$ cat src/rtl/div_iter_unit.sv
// div_iter_unit: iterative restoring divider for MIPS DIV/DIVU.
// Produces the quotient (LO) and remainder (HI) one bit per cycle, MSB first.
// A 5-bit index selects the dividend bit that is shifted in, and a one-hot
// decode of the same index sets the matching quotient bit.
// Optional build macro DIV_ITER_EARLY_START_EN: start the index at the MSB of
// |dividend| so that small dividends finish early. Results do not change.
module div_iter_unit #(
    parameter int WIDTH = 32,
    parameter int IDX_W = 5
) (
    input  logic             clk_i,
    input  logic             reset_i,
    input  logic             start_i,
    input  logic             is_signed_i,
    input  logic [WIDTH-1:0] dividend_i,
    input  logic [WIDTH-1:0] divisor_i,
    output logic             busy_o,
    output logic             done_o,
    output logic [WIDTH-1:0] quotient_o,
    output logic [WIDTH-1:0] remainder_o,
    output logic             div_by_zero_o
);

    typedef enum logic [1:0] {IDLE, RUN, FIN} state_t;

    state_t           state_q;
    logic [WIDTH-1:0] a_q, b_q;      // magnitudes of the operands
    logic [WIDTH-1:0] r_q;           // partial remainder (always < b, so fits)
    logic [WIDTH-1:0] q_q;           // unsigned quotient under construction
    logic [IDX_W-1:0] k_q;           // current bit index
    logic             sign_q_q;      // negate the quotient at the end
    logic             sign_r_q;      // negate the remainder at the end
    logic             busy_q, done_q, dbz_q;
    logic [WIDTH-1:0] quot_q, rem_q;

    // Operand magnitudes and signs seen at acceptance
    logic             neg_a, neg_b;
    logic [WIDTH-1:0] abs_a, abs_b;
    logic [IDX_W-1:0] k_start;

    // Per-iteration datapath
    logic [WIDTH:0]   t_d;
    logic             ge_d;
    logic [WIDTH-1:0] diff_d;
    logic [WIDTH-1:0] onehot_d;
    logic [WIDTH-1:0] r_d, q_d;

    // Absolute values of the operands for the unsigned core
    always_comb begin
        neg_a = is_signed_i & dividend_i[WIDTH-1];
        neg_b = is_signed_i & divisor_i[WIDTH-1];
        abs_a = neg_a ? -dividend_i : dividend_i;
        abs_b = neg_b ? -divisor_i  : divisor_i;
    end

`ifdef DIV_ITER_EARLY_START_EN
    // Priority encoder: index of the highest set bit of |dividend| (0 if none)
    always_comb begin
        k_start = '0;
        for (int i = 0; i < WIDTH; i++) begin
            if (abs_a[i]) k_start = IDX_W'(i);
        end
    end
`else
    // Fixed start index: always run all WIDTH iterations
    always_comb begin
        k_start = IDX_W'(WIDTH - 1);
    end
`endif

    // One restoring step: shift in a[k], subtract b if it fits, set q[k]
    always_comb begin
        t_d      = {r_q, a_q[k_q]};
        ge_d     = (t_d >= {1'b0, b_q});
        // Low bits of t - b; the upper bit is zero whenever ge_d holds
        diff_d   = t_d[WIDTH-1:0] - b_q;
        onehot_d = {{(WIDTH-1){1'b0}}, 1'b1} << k_q;
        r_d      = ge_d ? diff_d : t_d[WIDTH-1:0];
        q_d      = ge_d ? (q_q | onehot_d) : q_q;
    end

    // Control FSM with registered handshake and result outputs
    always_ff @(posedge clk_i or posedge reset_i) begin
        if (reset_i) begin
            state_q  <= IDLE;
            a_q      <= '0;
            b_q      <= '0;
            r_q      <= '0;
            q_q      <= '0;
            k_q      <= '0;
            sign_q_q <= 1'b0;
            sign_r_q <= 1'b0;
            busy_q   <= 1'b0;
            done_q   <= 1'b0;
            dbz_q    <= 1'b0;
            quot_q   <= '0;
            rem_q    <= '0;
        end else begin
            case (state_q)
                IDLE: begin
                    done_q <= 1'b0;
                    if (start_i) begin
                        a_q      <= abs_a;
                        b_q      <= abs_b;
                        r_q      <= '0;
                        q_q      <= '0;
                        k_q      <= k_start;
                        sign_q_q <= neg_a ^ neg_b;
                        sign_r_q <= neg_a;
                        if (divisor_i == '0) begin
                            // Divide by zero skips the iterations entirely
                            quot_q  <= '1;
                            rem_q   <= dividend_i;
                            dbz_q   <= 1'b1;
                            done_q  <= 1'b1;
                            state_q <= FIN;
                        end else begin
                            busy_q  <= 1'b1;
                            state_q <= RUN;
                        end
                    end
                end
                RUN: begin
                    r_q <= r_d;
                    q_q <= q_d;
                    if (k_q == '0) begin
                        // Last step: fix up signs from the freshly computed values
                        quot_q  <= sign_q_q ? -q_d : q_d;
                        rem_q   <= sign_r_q ? -r_d : r_d;
                        dbz_q   <= 1'b0;
                        busy_q  <= 1'b0;
                        done_q  <= 1'b1;
                        state_q <= FIN;
                    end else begin
                        k_q <= k_q - 1'b1;
                    end
                end
                FIN: begin
                    done_q  <= 1'b0;
                    state_q <= IDLE;
                end
                default: begin
                    busy_q  <= 1'b0;
                    done_q  <= 1'b0;
                    state_q <= IDLE;
                end
            endcase
        end
    end

    assign busy_o        = busy_q;
    assign done_o        = done_q;
    assign quotient_o    = quot_q;
    assign remainder_o   = rem_q;
    assign div_by_zero_o = dbz_q;

endmodule

$ cat config.mk
export PLATFORM = asap7
export DESIGN_NAME = div_iter_unit
export DESIGN_NICKNAME = d
export VERILOG_FILES = /design/src/rtl/div_iter_unit.sv
export SDC_FILE = /design/constraint.sdc
export NUM_CORES = 1
export LEC_CHECK = 0
export BUFFER_PORTS_ARGS = -buffer_cell BUFx3_ASAP7_75t_R
export CAP_MARGIN = 20
export CORE_MARGIN = 1.2
export CORE_UTILIZATION = 39
export CORNER = TC
export DETAILED_ROUTE_END_ITERATION = 7
export GPL_ROUTABILITY_DRIVEN = 0
export PLACE_DENSITY = 0.61
export SLEW_MARGIN = 20
export SYNTH_ARGS = -nofsm -noshare
export SYNTH_HDL_FRONTEND = slang
export SYNTH_SLANG_ARGS = --single-unit
$ cat constraint.sdc
# times in ps, capacitances in fF
create_clock -name clk_i -period 670 [get_ports clk_i]
set_input_delay 67 -clock clk_i [delete_from_list [all_inputs] [get_ports clk_i]]
set_output_delay 67 -clock clk_i [all_outputs]
set_load 0.5 [all_outputs]
# == Word level (Yosys, flattened, before mapping) ==
# Index checks and enable logic that the tools add are counted.
# classes
shift,1
muxes,37
n_addsub,6
order_cmp,2
n_eq_ne,7
n_reduce_logical,10
bitwise_logic,5
# ops
op,count
32-bit two-way mux,13
32-bit one-hot mux with 2 select lines,4
32-bit negation,4
33-bit by 32-bit >= comparator with 1-bit output,1
32-bit zero test,1
32-bit OR,1
"1-bit by 5-bit << shifter with 32-bit output, first input constant",1
32-bit subtractor,1
5-bit two-way mux,2
"2-bit inequality test, second input constant",5
5-bit one-hot mux with 2 select lines,1
1-bit two-way mux,9
4-bit AND reduction,2
"5-bit by 6-bit less-than comparator with 1-bit output, second input constant",1
2-bit two-way mux,3
2-bit AND reduction,3
1-bit binary-select mux with 5-bit select,1
5-bit zero test,1
"5-bit by 1-bit subtractor with 5-bit output, second input constant",1
1-bit one-hot mux with 2 select lines,2
2-bit one-hot mux with 2 select lines,1
1-bit one-hot mux with 3 select lines,1
3-bit AND reduction,1
1-bit AND,2
6 further kinds,6
# word_totals
output_inout_bits,67
register_bits,204
word_cells,81
in_bits,68

# == Longest topological paths before layout ==
# Gate-level depths: netlist of the first run.
# logic_depth
depth_word,8
depth_mapped,23
depth_no_buf,22

# == Worst setup path after synthesis of the first run ==
# Ideal clock, no wire load.
# synth_path
path_kind,reg-to-reg
from,register k_q[1]
to,"register rem_q[26], in the netlist remainder_o[26]"
t_required_ps,641.5
synth_period_minus_slack_ps,765.8
arrival_ps,737.3
n_path_buf,2
path_stages_with_launch,24
setup_time_ps,28.5
setup_slack_ps,-95.8
cell_sequence,DFFASRHQNx1 -> BUFx2 -> BUFx2 -> OA211x2 -> OR3x1 -> AND3x1 -> OAI21x1 -> NAND2x1 -> FAx1 -> INVx1 -> MAJx2 -> AND4x1 -> OA211x2 -> OR3x1 -> XOR2x2 -> OA31x2 -> XNOR2x2 -> OA21x2 -> AND5x1 -> NAND2x1 -> OR3x1 -> OA21x2 -> OA31x2 -> AOI22x1
# synth_via
elab_chain_len,8
word_cells_on_any_way,12
classes_between,add/sub: 2; order compare: 1; eq/ne: 1; mux: 6; reduce/logical: 2
# synth_lines
item,line_no,text
from (decl),30,logic [IDX_W-1:0] k_q;
from (signal assigned),107,k_q <= k_start;
from (signal assigned),135,k_q <= k_q - 1'b1;
1-bit binary-select mux with 5-bit select,73,"t_d = {r_q, a_q[k_q]};"
1-bit two-way mux (not written as such),73,
32-bit subtractor or 33-bit by 32-bit >= comparator with 1-bit output (tied branches),"76, 74",
32-bit two-way mux,78,r_d = ge_d ? diff_d : t_d[WIDTH-1:0];
32-bit negation,129,rem_q <= sign_r_q ? -r_d : r_d;
32-bit two-way mux,129,
32-bit two-way mux,126,if (k_q == '0) begin
32-bit one-hot mux with 2 select lines,99,case (state_q)
to (signal assigned),113,rem_q <= dividend_i;
to (signal assigned),129,
to (decl),34,"logic [WIDTH-1:0] quot_q, rem_q;"
# Parallel ways exist; a longest one is shown, timed or not. The select of a mux whose other input is x is not followed.
# A chain may end at the register's enable or synchronous reset.

# == Worst setup path after layout of the first run ==
# layout_path
from,register k_q[1]
to,"register rem_q[28], in the netlist remainder_o[28]"
# The elaborated chain is that of the path after synthesis.

==> impl_metrics.py, run 1 <==
metrics = {
    "yosys": {
        "synth_sequential_area_ratio": 0.3286,
        "postSynthCellCount": 1750,
        "synthArstFlopShare": 1.000,
        "synth_compound_gate_area_share": 0.2825,
        "yosys.area_share.simple": 0.2105,
        "synthAdderAreaFrac": 0.007558,
        "yosysTopAreaCellShare": 0.3286,
        "synth.largest_area_cell": "DFFASRHQNx1",
        "most_numerous_cell_in_the_yosys_netlist": "DFFASRHQNx1",
        "number_of_storage_elements_in_the_synthesis_netlist": 204,
        "synthesis.area_um2": 235.3,
        "syn_area_per_cell_um2": 0.1345,
        "synth_top_flop_cell": "DFFASRHQNx1",
        "yosysWarningCount": 1,
        "synth.lib_cells_used.distinct": 40,
        "synth_comb_area_leader": "compound AO/OA/AOI/OAI gates",
        "post_synth_main_area_contributors": "DFFASRHQNx1 (33%), OA21x2 (8.8%), XNOR2x2 (8.7%), NAND2x1 (4.9%), AO21x1 (3.9%)",
        "yosys.area_share.xor_xnor": 0.1104,
        "yosys-top-cells-count": "DFFASRHQNx1 (204), OA21x2 (203), INVx1 (156)",
    },
    "power_and_ir_drop": {
        "power.leakage_uw": 0.2343,
        "max-vdd-ir-drop_v": 0.003278,
        "power.density_mw_per_mm2": 11520,
    },
    "place": {
        "dpl.hpwl_mm": 4.569,
        "pre_cts_ws_ps": -61.88,
        "io_buffer_count": 134,
    },
    "clock_network": {
        "clk_latency_ps": 87,
        "cts_tree": "done",
        "cts.path.max_buffers": 3,
        "cts_root_buf": "BUFx8",
        "cts_inserted_buffers": 15,
        "cts.reportedPaths.clkPinSlew_ps": 15,
        "cts_num_sinks": 204,
        "htree_num_levels": 1,
    },
    "timing": {
        "setup_viol": 23,
        "rsz0062_at_grt": "yes",
        "postLayoutSetupSlackWorst_ps": -59.17,
        "clock_tree_skew_after_final_layout_ps": 9.234,
        "timing.slew.headroom": 0.1652,
        "tns_ps": -963.6,
        "report.final.hold_viol_count": 0,
        "worst_slew_pin_tran_ps": 267.1,
        "max_frequency_mhz": 1371,
        "finalMaxSlewViolations": 0,
        "finalWorstPathRequiredPeriod_ps": 729.2,
        "min_period_over_period": 1.088,
    },
    "grt": {
        "overflow": 0,
        "aggregate_global_route_resource_usage": 0.09427,
        "grt_max_degree": 84,
        "grt_pass1_wl_mm": 8.898,
        "vias_in_the_first_global_route": 16430,
    },
    "setup_path": {
        "cp-end-kind": "register",
        "worstReg2RegEnd": "remainder_o[28]",
        "regToRegStartpoint": "k_q[1]",
        "worstPathMaxFanout": 6,
        "critical_path_required_ps": 736,
        "critPathKind": "register to register",
        "timing.reg2reg.setup_slack_ps": -59,
        "setup.worst_path.start_class": "register",
        "worstPathArrival_ps": 796,
        "worst_r2r_path_depth": 25,
    },
    "floorplan": {
        "die-height_um": 26.96,
        "rows": 90,
        "fp.dieW_um": 26.96,
        "top_level_ports": 135,
        "core_area_um2": 595.7,
        "initial_core_util": 0.3950,
        "die_area_um2": 727.1,
    },
    "status": {
        "failed_checks": "negative setup slack",
        "status": "complete, but fails checks",
    },
    "layout": {
        "drive_gt1_frac": 0.4480,
        "finish.utilization": 0.4728,
        "syn_to_final_growth_pct": 19.70,
        "final_stage_net_count": 2295,
        "antenna_cells": 0,
    },
    "detailed_routing": {
        "vias_per_cell": 7.492,
        "post-route-drc-count": 0,
        "avgRoutedWirePerCell_um": 2.408,
        "post_detailed_route_count_of_antenna_violating_nets": 0,
        "totalWireLength_mm": 5.804,
        "route.vias.total": 18060,
        "detailedRoute.firstIterationViolations": 391,
        "drtPass1Iterations": 4,
    },
    "worst_hold_path": {
        "min-delay-path-class": "input pin to asynchronous set/reset pin",
    },
    "run": {
        "max_cap_viol_count": 0,
    },
}
==> registers in the layout, indices dropped and copies added, names as in the netlist <==
| name | flops |
|---|---|
| div_by_zero_o | 1 |
| state_q | 2 |
| sign_r_q | 1 |
| k_q | 5 |
| done_o | 1 |
| sign_q_q | 1 |
| remainder_o | 32 |
| a_q | 32 |
| busy_o | 1 |
| quotient_o | 32 |
| b_q | 32 |
| r_q | 32 |
| q_q | 32 |
==> area by class of cell <==
cell class | count | area [µm²]
Sequential cell | 204 | 77.33
Tie cell | 204 | 8.923
Timing Repair Buffer | 353 | 32.56
Clock inverter | 2 | 0.2333
Multi-Input combinational cell | 1291 | 145.4
Clock buffer | 19 | 5.030
Fill cell | 3089 | 314.1
Inverter | 157 | 6.969
Tap cell | 180 | 5.249
==> worst max-delay path, cell delays in order (launching register included) <==
cell	delay (ps)
DFFASRHQNx1	73
BUFx6f	31
BUFx6f	20
NAND2x1	11
OA211x2	27
OR3x1	15
AND3x2	31
OAI21x1	17
NAND2x1	22
FAx1	25
INVx1	15
MAJx2	28
AND4x1	33
OA211x2	35
AO211x2	33
OA211x2	36
OR3x1	21
AND3x1	30
XNOR2x2	42
NOR2x2	12
AND5x2	42
BUFx3	19
NAND3x1	10
OA21x2	26
XOR2x2	32
OA21x2	20
==> how the worst max path moves through the flow <==
stage,end,from,cells after the start,slack (ps)
3_3_place_gp,remainder_o[30],k_q[1],23,-55
6_report,remainder_o[28],k_q[1],25,-59
2_1_floorplan,remainder_o[11],k_q[1],23,-65
5_1_grt,remainder_o[28],k_q[1],25,-73
3_5_place_dp,remainder_o[30],k_q[1],23,-62
4_1_cts,remainder_o[28],k_q[1],24,-52
==> metal layers <==
metal | wire length, µm | vias to the layer above | global-route usage
M5 | 187 | 4 | 0.01986
M3 | 3062 | 828 | 0.2081
M6 | 0 | 0 | 0
M2 | 2175 | 10250 | 0.2131
M1 | - | 6836 | -
M7 | 0 | - | 0
M4 | 378 | 143 | 0.01391
==> per-stage QoR <==
stage / area, µm² / total power [µW] / instances / hold slack, ps
2_1_floorplan: 246.3 / 2411 / 1953 / 54.75
3_3_place_gp: 273.4 / 2895 / 2371 / 56.56
3_5_place_dp: 273.4 / 2908 / 2371 / 57.18
4_1_cts: 280.4 / 3227 / 2405 / 0.3633
5_1_grt: 281.7 / 3359 / 2410 / 1.099
6_report: 281.7 / 3245 / 2410 / 4.712
==> timing repair <==
action / in CTS / in global routing
hold buffers: 1 / 0
pin swaps: 37 / 20
resized for setup: 10 / 5
cloned: 3 / 0
endpoints found under the setup margin: 27 / 33
setup buffers: 9 / 3
endpoints found under the hold margin: 1 / 0
==> cell families (layout without fill, tap and decap cells) <==
kind of cell,after synthesis,in the layout
AOI/OAI and AO/OA,569,569
xor gates and xnor gates,162,162
adders and majority gates,13,13
buffers and inverters,255,531
DFF,204,204
other,1,204
and+or+nand+nor,546,547
==> cell usage in the layout, fill, tap and decap left out, types with 70 or more instances in the layout <==
cell type	Yosys	routed
OR3x1	71	70
OA21x2	203	203
NAND2x1	132	130
AND2x2	88	86
DFFASRHQNx1	204	204
BUFx3	6	329
XNOR2x2	127	127
INVx1	156	155
AO21x1	105	104
TIEHIx1	1	204
==> power by group <==
part / switching (µW) / total, µW / internal, µW
clock: 134 / 293 / 159
sequential: 86.2 / 588 / 502
combinational: 1140 / 2360 / 1220
No activity file was read; power rests on OpenSTA's default activity.
==> inputs of run 2 (changes only) <==
Settings changed: BUFFER_PORTS_ARGS -buffer_cell BUFx3_ASAP7_75t_R to -buffer_cell BUFx2_ASAP7_75t_R, SLEW_MARGIN 20 to unset.
Clock period 670 ps to 610 ps, I/O delays scaled along.
==> impl_metrics.py, run 2 (synthesis gave the netlist of run 1 again) <==
metrics = {
    "layout": {
        "antenna_cells": 0,
        "layout.cells.most_common": "BUFx3",
        "layout.cells.most_common_list": "BUFx3 (323), DFFASRHQNx1 (204), TIEHIx1 (204)",
        "final_stage_net_count": 2429,
        "multiInputGateArea_um2": 145.5,
        "syn_to_final_growth_pct": 24.19,
        "final-seq-area_um2": 77.33,
        "drive_gt1_frac": 0.4810,
        "num-fill-cells": 3090,
    },
    "clock_network": {
        "cts.reportedPaths.clkPinSlew_ps": 15,
        "clk_latency_ps": 85,
        "cts.path.max_buffers": 3,
        "cts_num_sinks": 204,
        "htree_num_levels": 1,
        "cts_inserted_buffers": 15,
        "cts_tree": "done",
        "cts_root_buf": "BUFx8",
    },
    "detailed_routing": {
        "detailedRoute.firstIterationViolations": 364,
        "wl_m4_um": 469,
        "avgRoutedWirePerCell_um": 2.339,
        "wl_m2_mm": 2.184,
        "drtPass1Iterations": 4,
        "post-route-drc-count": 0,
        "routed-wl-m3_mm": 3.110,
        "route.vias.total": 18680,
        "vias_per_cell": 7.330,
        "totalWireLength_mm": 5.959,
        "post_detailed_route_count_of_antenna_violating_nets": 0,
    },
    "setup_path": {
        "critical_path_required_ps": 669,
        "cp.buffers_inverters": 2,
        "cp-end-kind": "register",
        "cp_cell_sequence": "BUFx6f -> NAND2x2 -> OA211x2 -> OA211x2 -> OR4x1 -> OAI21x1 -> NAND2x1 -> FAx1 -> INVx1 -> MAJx2 -> AND4x1 -> OA211x2 -> AO211x2 -> OA211x2 -> OAI21x1 -> AND3x1 -> XNOR2x2 -> NOR2x2 -> AND5x2 -> AND4x2 -> NOR3x1 -> OA21x2 -> OAI22x1",
        "worstPathMaxFanout": 18,
        "crit_path_frequent_cell": "OA211x2",
        "setup.worst_path.start_class": "register",
        "crit_path_top_delay_cell": "DFFASRHQNx1",
        "critPathKind": "register to register",
        "worstPathArrival_ps": 796,
        "kind_of_cell_with_the_highest_combined_delay_on_the_critical_path": "compound AO/OA/AOI/OAI gates",
        "timing.critical_path.slowest_cell_delay_ps": 66,
    },
    "grt": {
        "aggregate_global_route_resource_usage": 0.09659,
        "vias_in_the_first_global_route": 17160,
        "grt_max_degree": 101,
        "grt_pass1_wl_mm": 9.126,
        "overflow": 0,
    },
    "timing": {
        "finalWorstPathRequiredPeriod_ps": 736.6,
        "tns_ps": -3336,
        "worst_slew_pin_tran_ps": 259.7,
        "rsz0062_at_grt": "yes",
        "clock_tree_skew_after_final_layout_ps": 8.748,
        "setup_viol": 51,
        "timing.slew.headroom": 0.1883,
        "min_period_over_period": 1.207,
        "finalMaxSlewViolations": 0,
        "whs_ps": 6.372,
        "report.final.hold_viol_count": 0,
        "max_frequency_mhz": 1358,
        "postLayoutSetupSlackWorst_ps": -126.6,
    },
    "floorplan": {
        "fp.dieW_um": 26.96,
        "core_area_um2": 595.7,
        "rows": 90,
        "die-height_um": 26.96,
        "initial_core_util": 0.3950,
        "die_area_um2": 727.1,
        "top_level_ports": 135,
    },
    "status": {
        "failed_checks": "negative setup slack",
        "status": "complete, but fails checks",
    },
    "power_and_ir_drop": {
        "power.leakage_uw": 0.2496,
        "max-vdd-ir-drop_v": 0.003837,
        "design_power_total_uw": 3754,
        "power.density_mw_per_mm2": 12850,
    },
    "place": {
        "io_buffer_count": 134,
        "pre_cts_ws_ps": -115.8,
        "dpl.hpwl_mm": 4.768,
    },
    "run": {
        "max_cap_viol_count": 0,
    },
    "worst_hold_path": {
        "min-delay-path-class": "input pin to register",
    },
}
run 2: metrics by stage:
stage | utilization | instance area (µm²) | instances
2_1_floorplan | - | 246.7 | 1953
3_3_place_gp | 0.4768 | 284.1 | 2513
3_5_place_dp | 0.4768 | 284.1 | 2513
4_1_cts | 0.4885 | 291.0 | 2539
5_1_grt | 0.4906 | 292.3 | 2548
6_report | 0.4906 | 292.3 | 2548
run 2: path summary, 6_finish.rpt:
| path | startpoint | end | slack (ps) | cells after the start |
|---|---|---|---|---|
| max in group asynchronous | reset_i | r_q[19] | 440 | 4 |
| worst min register to register | quotient_o[11] | quotient_o[11] | 57 | 1 |
| min in group asynchronous | reset_i | q_q[26] | 14 | 3 |
| worst min-delay path | dividend_i[30] | remainder_o[30] | 6 | 3 |
| worst max register to register | k_q[1] | remainder_o[30] | -127 | 23 |
| worst max-delay path | k_q[1] | remainder_o[30] | -127 | 23 |
run 2: worst register-to-register path: stages, from the launching register on:
cell and delay, ps:
DFFASRHQNx1 66, BUFx6f 32, NAND2x2 12, OA211x2 36, OA211x2 32, OR4x1 44, OAI21x1 17, NAND2x1 18
FAx1 33, INVx1 14, MAJx2 31, AND4x1 20, OA211x2 38, AO211x2 32, OA211x2 41, OAI21x1 16
AND3x1 31, XNOR2x2 42, NOR2x2 12, AND5x2 42, AND4x2 45, NOR3x1 18, OA21x2 28, OAI22x1 14
run 2: cell type report:
| cell class | count | share of cell area |
|---|---|---|
| sequential | 204 | 0.2646 |
| multi-input combinational | 1290 | 0.4977 |
| inverter | 157 | 0.02394 |
| clock inverter | 3 | 0.001197 |
| tie | 204 | 0.03053 |
| clock buffer | 22 | 0.01866 |
| timing repair buffer | 487 | 0.1452 |
| tap | 180 | 0.01796 |
| timing repair inverter | 1 | 0.0001995 |
run 2: layer usage:
layer | global-route usage | share of wire | vias to the layer above
M1 | - | - | 7105
M2 | 0.2177 | 0.37 | 10520
M3 | 0.2124 | 0.52 | 917
M4 | 0.01658 | 0.079 | 135
M5 | 0.01986 | 0.033 | 2
M6 | 0 | 0 | 0
M7 | 0 | 0 | -
run 2: repair_timing:
| action | in CTS | in global routing |
|---|---|---|
| setup buffers | 1 | 7 |
| pin swaps | 1 | 3 |
| hold endpoints to repair | 0 | 6 |
| endpoints found under the setup margin | 51 | 60 |
| cloned | 0 | 1 |
| resized for setup | 20 | 10 |
| hold buffers | 0 | 1 |
run 2: power breakdown:
part | switching, µW | total [µW] | internal, µW | leakage, µW
Combinational | 1300 | 2770 | 1470 | 0.205
Sequential | 92.6 | 644 | 552 | 0.0360
Clock | 150 | 339 | 188 | 0.00878
Total | 1540 | 3750 | 2210 | 0.250
==> inputs of run 3 (changes only) <==
Clock period 610 ps to 630 ps, I/O delays scaled along.
==> impl_metrics.py, run 3 (synthesis gave the netlist of run 1 again) <==
metrics = {
    "power_and_ir_drop": {
        "max-vdd-ir-drop_v": 0.003165,
        "design_power_total_uw": 3537,
        "power.leakage_uw": 0.2389,
        "power.density_mw_per_mm2": 12370,
    },
    "layout": {
        "syn_to_final_growth_pct": 21.55,
        "finish.utilization": 0.4802,
        "drive_gt1_frac": 0.4658,
        "layout.cells.most_common_list": "BUFx3 (274), DFFASRHQNx1 (204), TIEHIx1 (204)",
        "layout.cells.most_common": "BUFx3",
        "antenna_cells": 0,
        "final_stage_net_count": 2370,
        "final_cell_area_um2": 286.1,
    },
    "detailed_routing": {
        "wl_m4_um": 417,
        "totalWireLength_mm": 5.877,
        "route.vias.total": 18450,
        "post_detailed_route_count_of_antenna_violating_nets": 0,
        "wl_m2_mm": 2.185,
        "drtPass1Iterations": 4,
        "vias_per_cell": 7.411,
        "routed-wl-m3_mm": 3.089,
        "avgRoutedWirePerCell_um": 2.360,
        "post-route-drc-count": 0,
        "detailedRoute.firstIterationViolations": 327,
    },
    "grt": {
        "grt_max_degree": 99,
        "grt_pass1_wl_mm": 8.979,
        "overflow": 0,
        "aggregate_global_route_resource_usage": 0.09475,
        "vias_in_the_first_global_route": 16720,
    },
    "floorplan": {
        "top_level_ports": 135,
        "die-height_um": 26.96,
        "core_area_um2": 595.7,
        "rows": 90,
        "initial_core_util": 0.3950,
        "fp.dieW_um": 26.96,
        "die_area_um2": 727.1,
    },
    "status": {
        "status": "complete, but fails checks",
        "failed_checks": "negative setup slack",
    },
    "timing": {
        "finalMaxSlewViolations": 0,
        "setup_viol": 38,
        "tns_ps": -1968,
        "min_period_over_period": 1.158,
        "worst_slew_pin_tran_ps": 274.0,
        "max_frequency_mhz": 1371,
        "finalWorstPathRequiredPeriod_ps": 729.4,
        "clock_tree_skew_after_final_layout_ps": 10.38,
        "postLayoutSetupSlackWorst_ps": -99.36,
        "report.final.hold_viol_count": 0,
        "rsz0062_at_grt": "yes",
        "timing.slew.headroom": 0.1437,
    },
    "setup_path": {
        "setup.worst_path.start_class": "register",
        "cp-end-kind": "register",
        "worstPathArrival_ps": 793,
        "critPathKind": "register to register",
        "regToRegStartpoint": "k_q[1]",
        "timing.reg2reg.setup_slack_ps": -99,
        "setup.worst_path.start": "k_q[1]",
        "worstPathMaxFanout": 7,
        "critical_path_required_ps": 693,
    },
    "clock_network": {
        "cts_inserted_buffers": 15,
        "cts_root_buf": "BUFx8",
        "cts_num_sinks": 204,
        "htree_num_levels": 1,
        "cts.reportedPaths.clkPinSlew_ps": 16,
        "cts.path.max_buffers": 3,
        "cts_tree": "done",
        "clk_latency_ps": 88,
    },
    "worst_hold_path": {
        "min-delay-path-class": "input pin to register",
        "min_from": "dividend_i[30]",
    },
    "place": {
        "dpl.hpwl_mm": 4.669,
        "post_place_cell_area_um2": 278.4,
        "pre_cts_ws_ps": -96.72,
        "io_buffer_count": 134,
    },
    "run": {
        "max_cap_viol_count": 0,
    },
}
## run 3: area by class of cell
type | instances | area [µm²]
timing repair buffer | 429 | 36.73
inverter | 157 | 6.969
multi-input combinational | 1290 | 144.8
tap | 180 | 5.249
clock inverter | 6 | 0.8165
clock buffer | 20 | 5.205
sequential | 204 | 77.33
fill | 3045 | 309.7
tie | 204 | 8.923
## run 3: power by group
group / internal, µW / switching, µW / leakage, µW / total, µW
Sequential: 534 / 92.9 / 0.0360 / 627
Combinational: 1350 / 1230 / 0.194 / 2580
Clock: 178 / 152 / 0.00875 / 330
## run 3: per-stage QoR
step	cells	hold WS, ps
floorplan	1953	54.75
global placement	2453	56.51
detailed placement	2453	57.25
CTS	2490	1.648
global route	2490	1.065
finish	2490	5.897
## run 3: routing by layer
metal,up-vias,GRT usage
M1,6988,-
M2,10410,0.2145
M3,928,0.2095
M4,123,0.01406
M5,2,0.01898
M6,0,0
M7,-,0
## run 3: what timing repair did
item,4_1_cts,5_1_grt
pin swaps,39,1
hold endpoints to repair,33,0
cloned,2,0
hold buffers,1,0
setup endpoints to repair,41,49
resized for setup,15,1
setup buffers,8,0
## run 3: critical path, cell delays in order, from the launching register on
cell	delay [ps]
DFFASRHQNx1	71
BUFx6f	29
NAND2x1	10
OA211x2	36
OA211x2	32
OR4x1	43
OAI21x1	17
NAND2x1	17
FAx1	29
INVx1	14
MAJx2	30
AND4x1	19
OA211x2	37
AO211x2	31
OA211x2	41
OAI21x1	15
AND3x1	32
XNOR2x2	43
NOR2x2	13
AND5x2	41
AND4x2	45
NOR3x1	18
OA21x2	27
OAI22x1	14
## run 3: final timing paths
check / end / depth (start not counted)
min: remainder_o[30] / 3
max: remainder_o[30] / 23
max reg2reg: remainder_o[30] / 23
max in group asynchronous: r_q[19] / 4
min reg2reg: quotient_o[17] / 1
min in group asynchronous: quotient_o[29] / 3
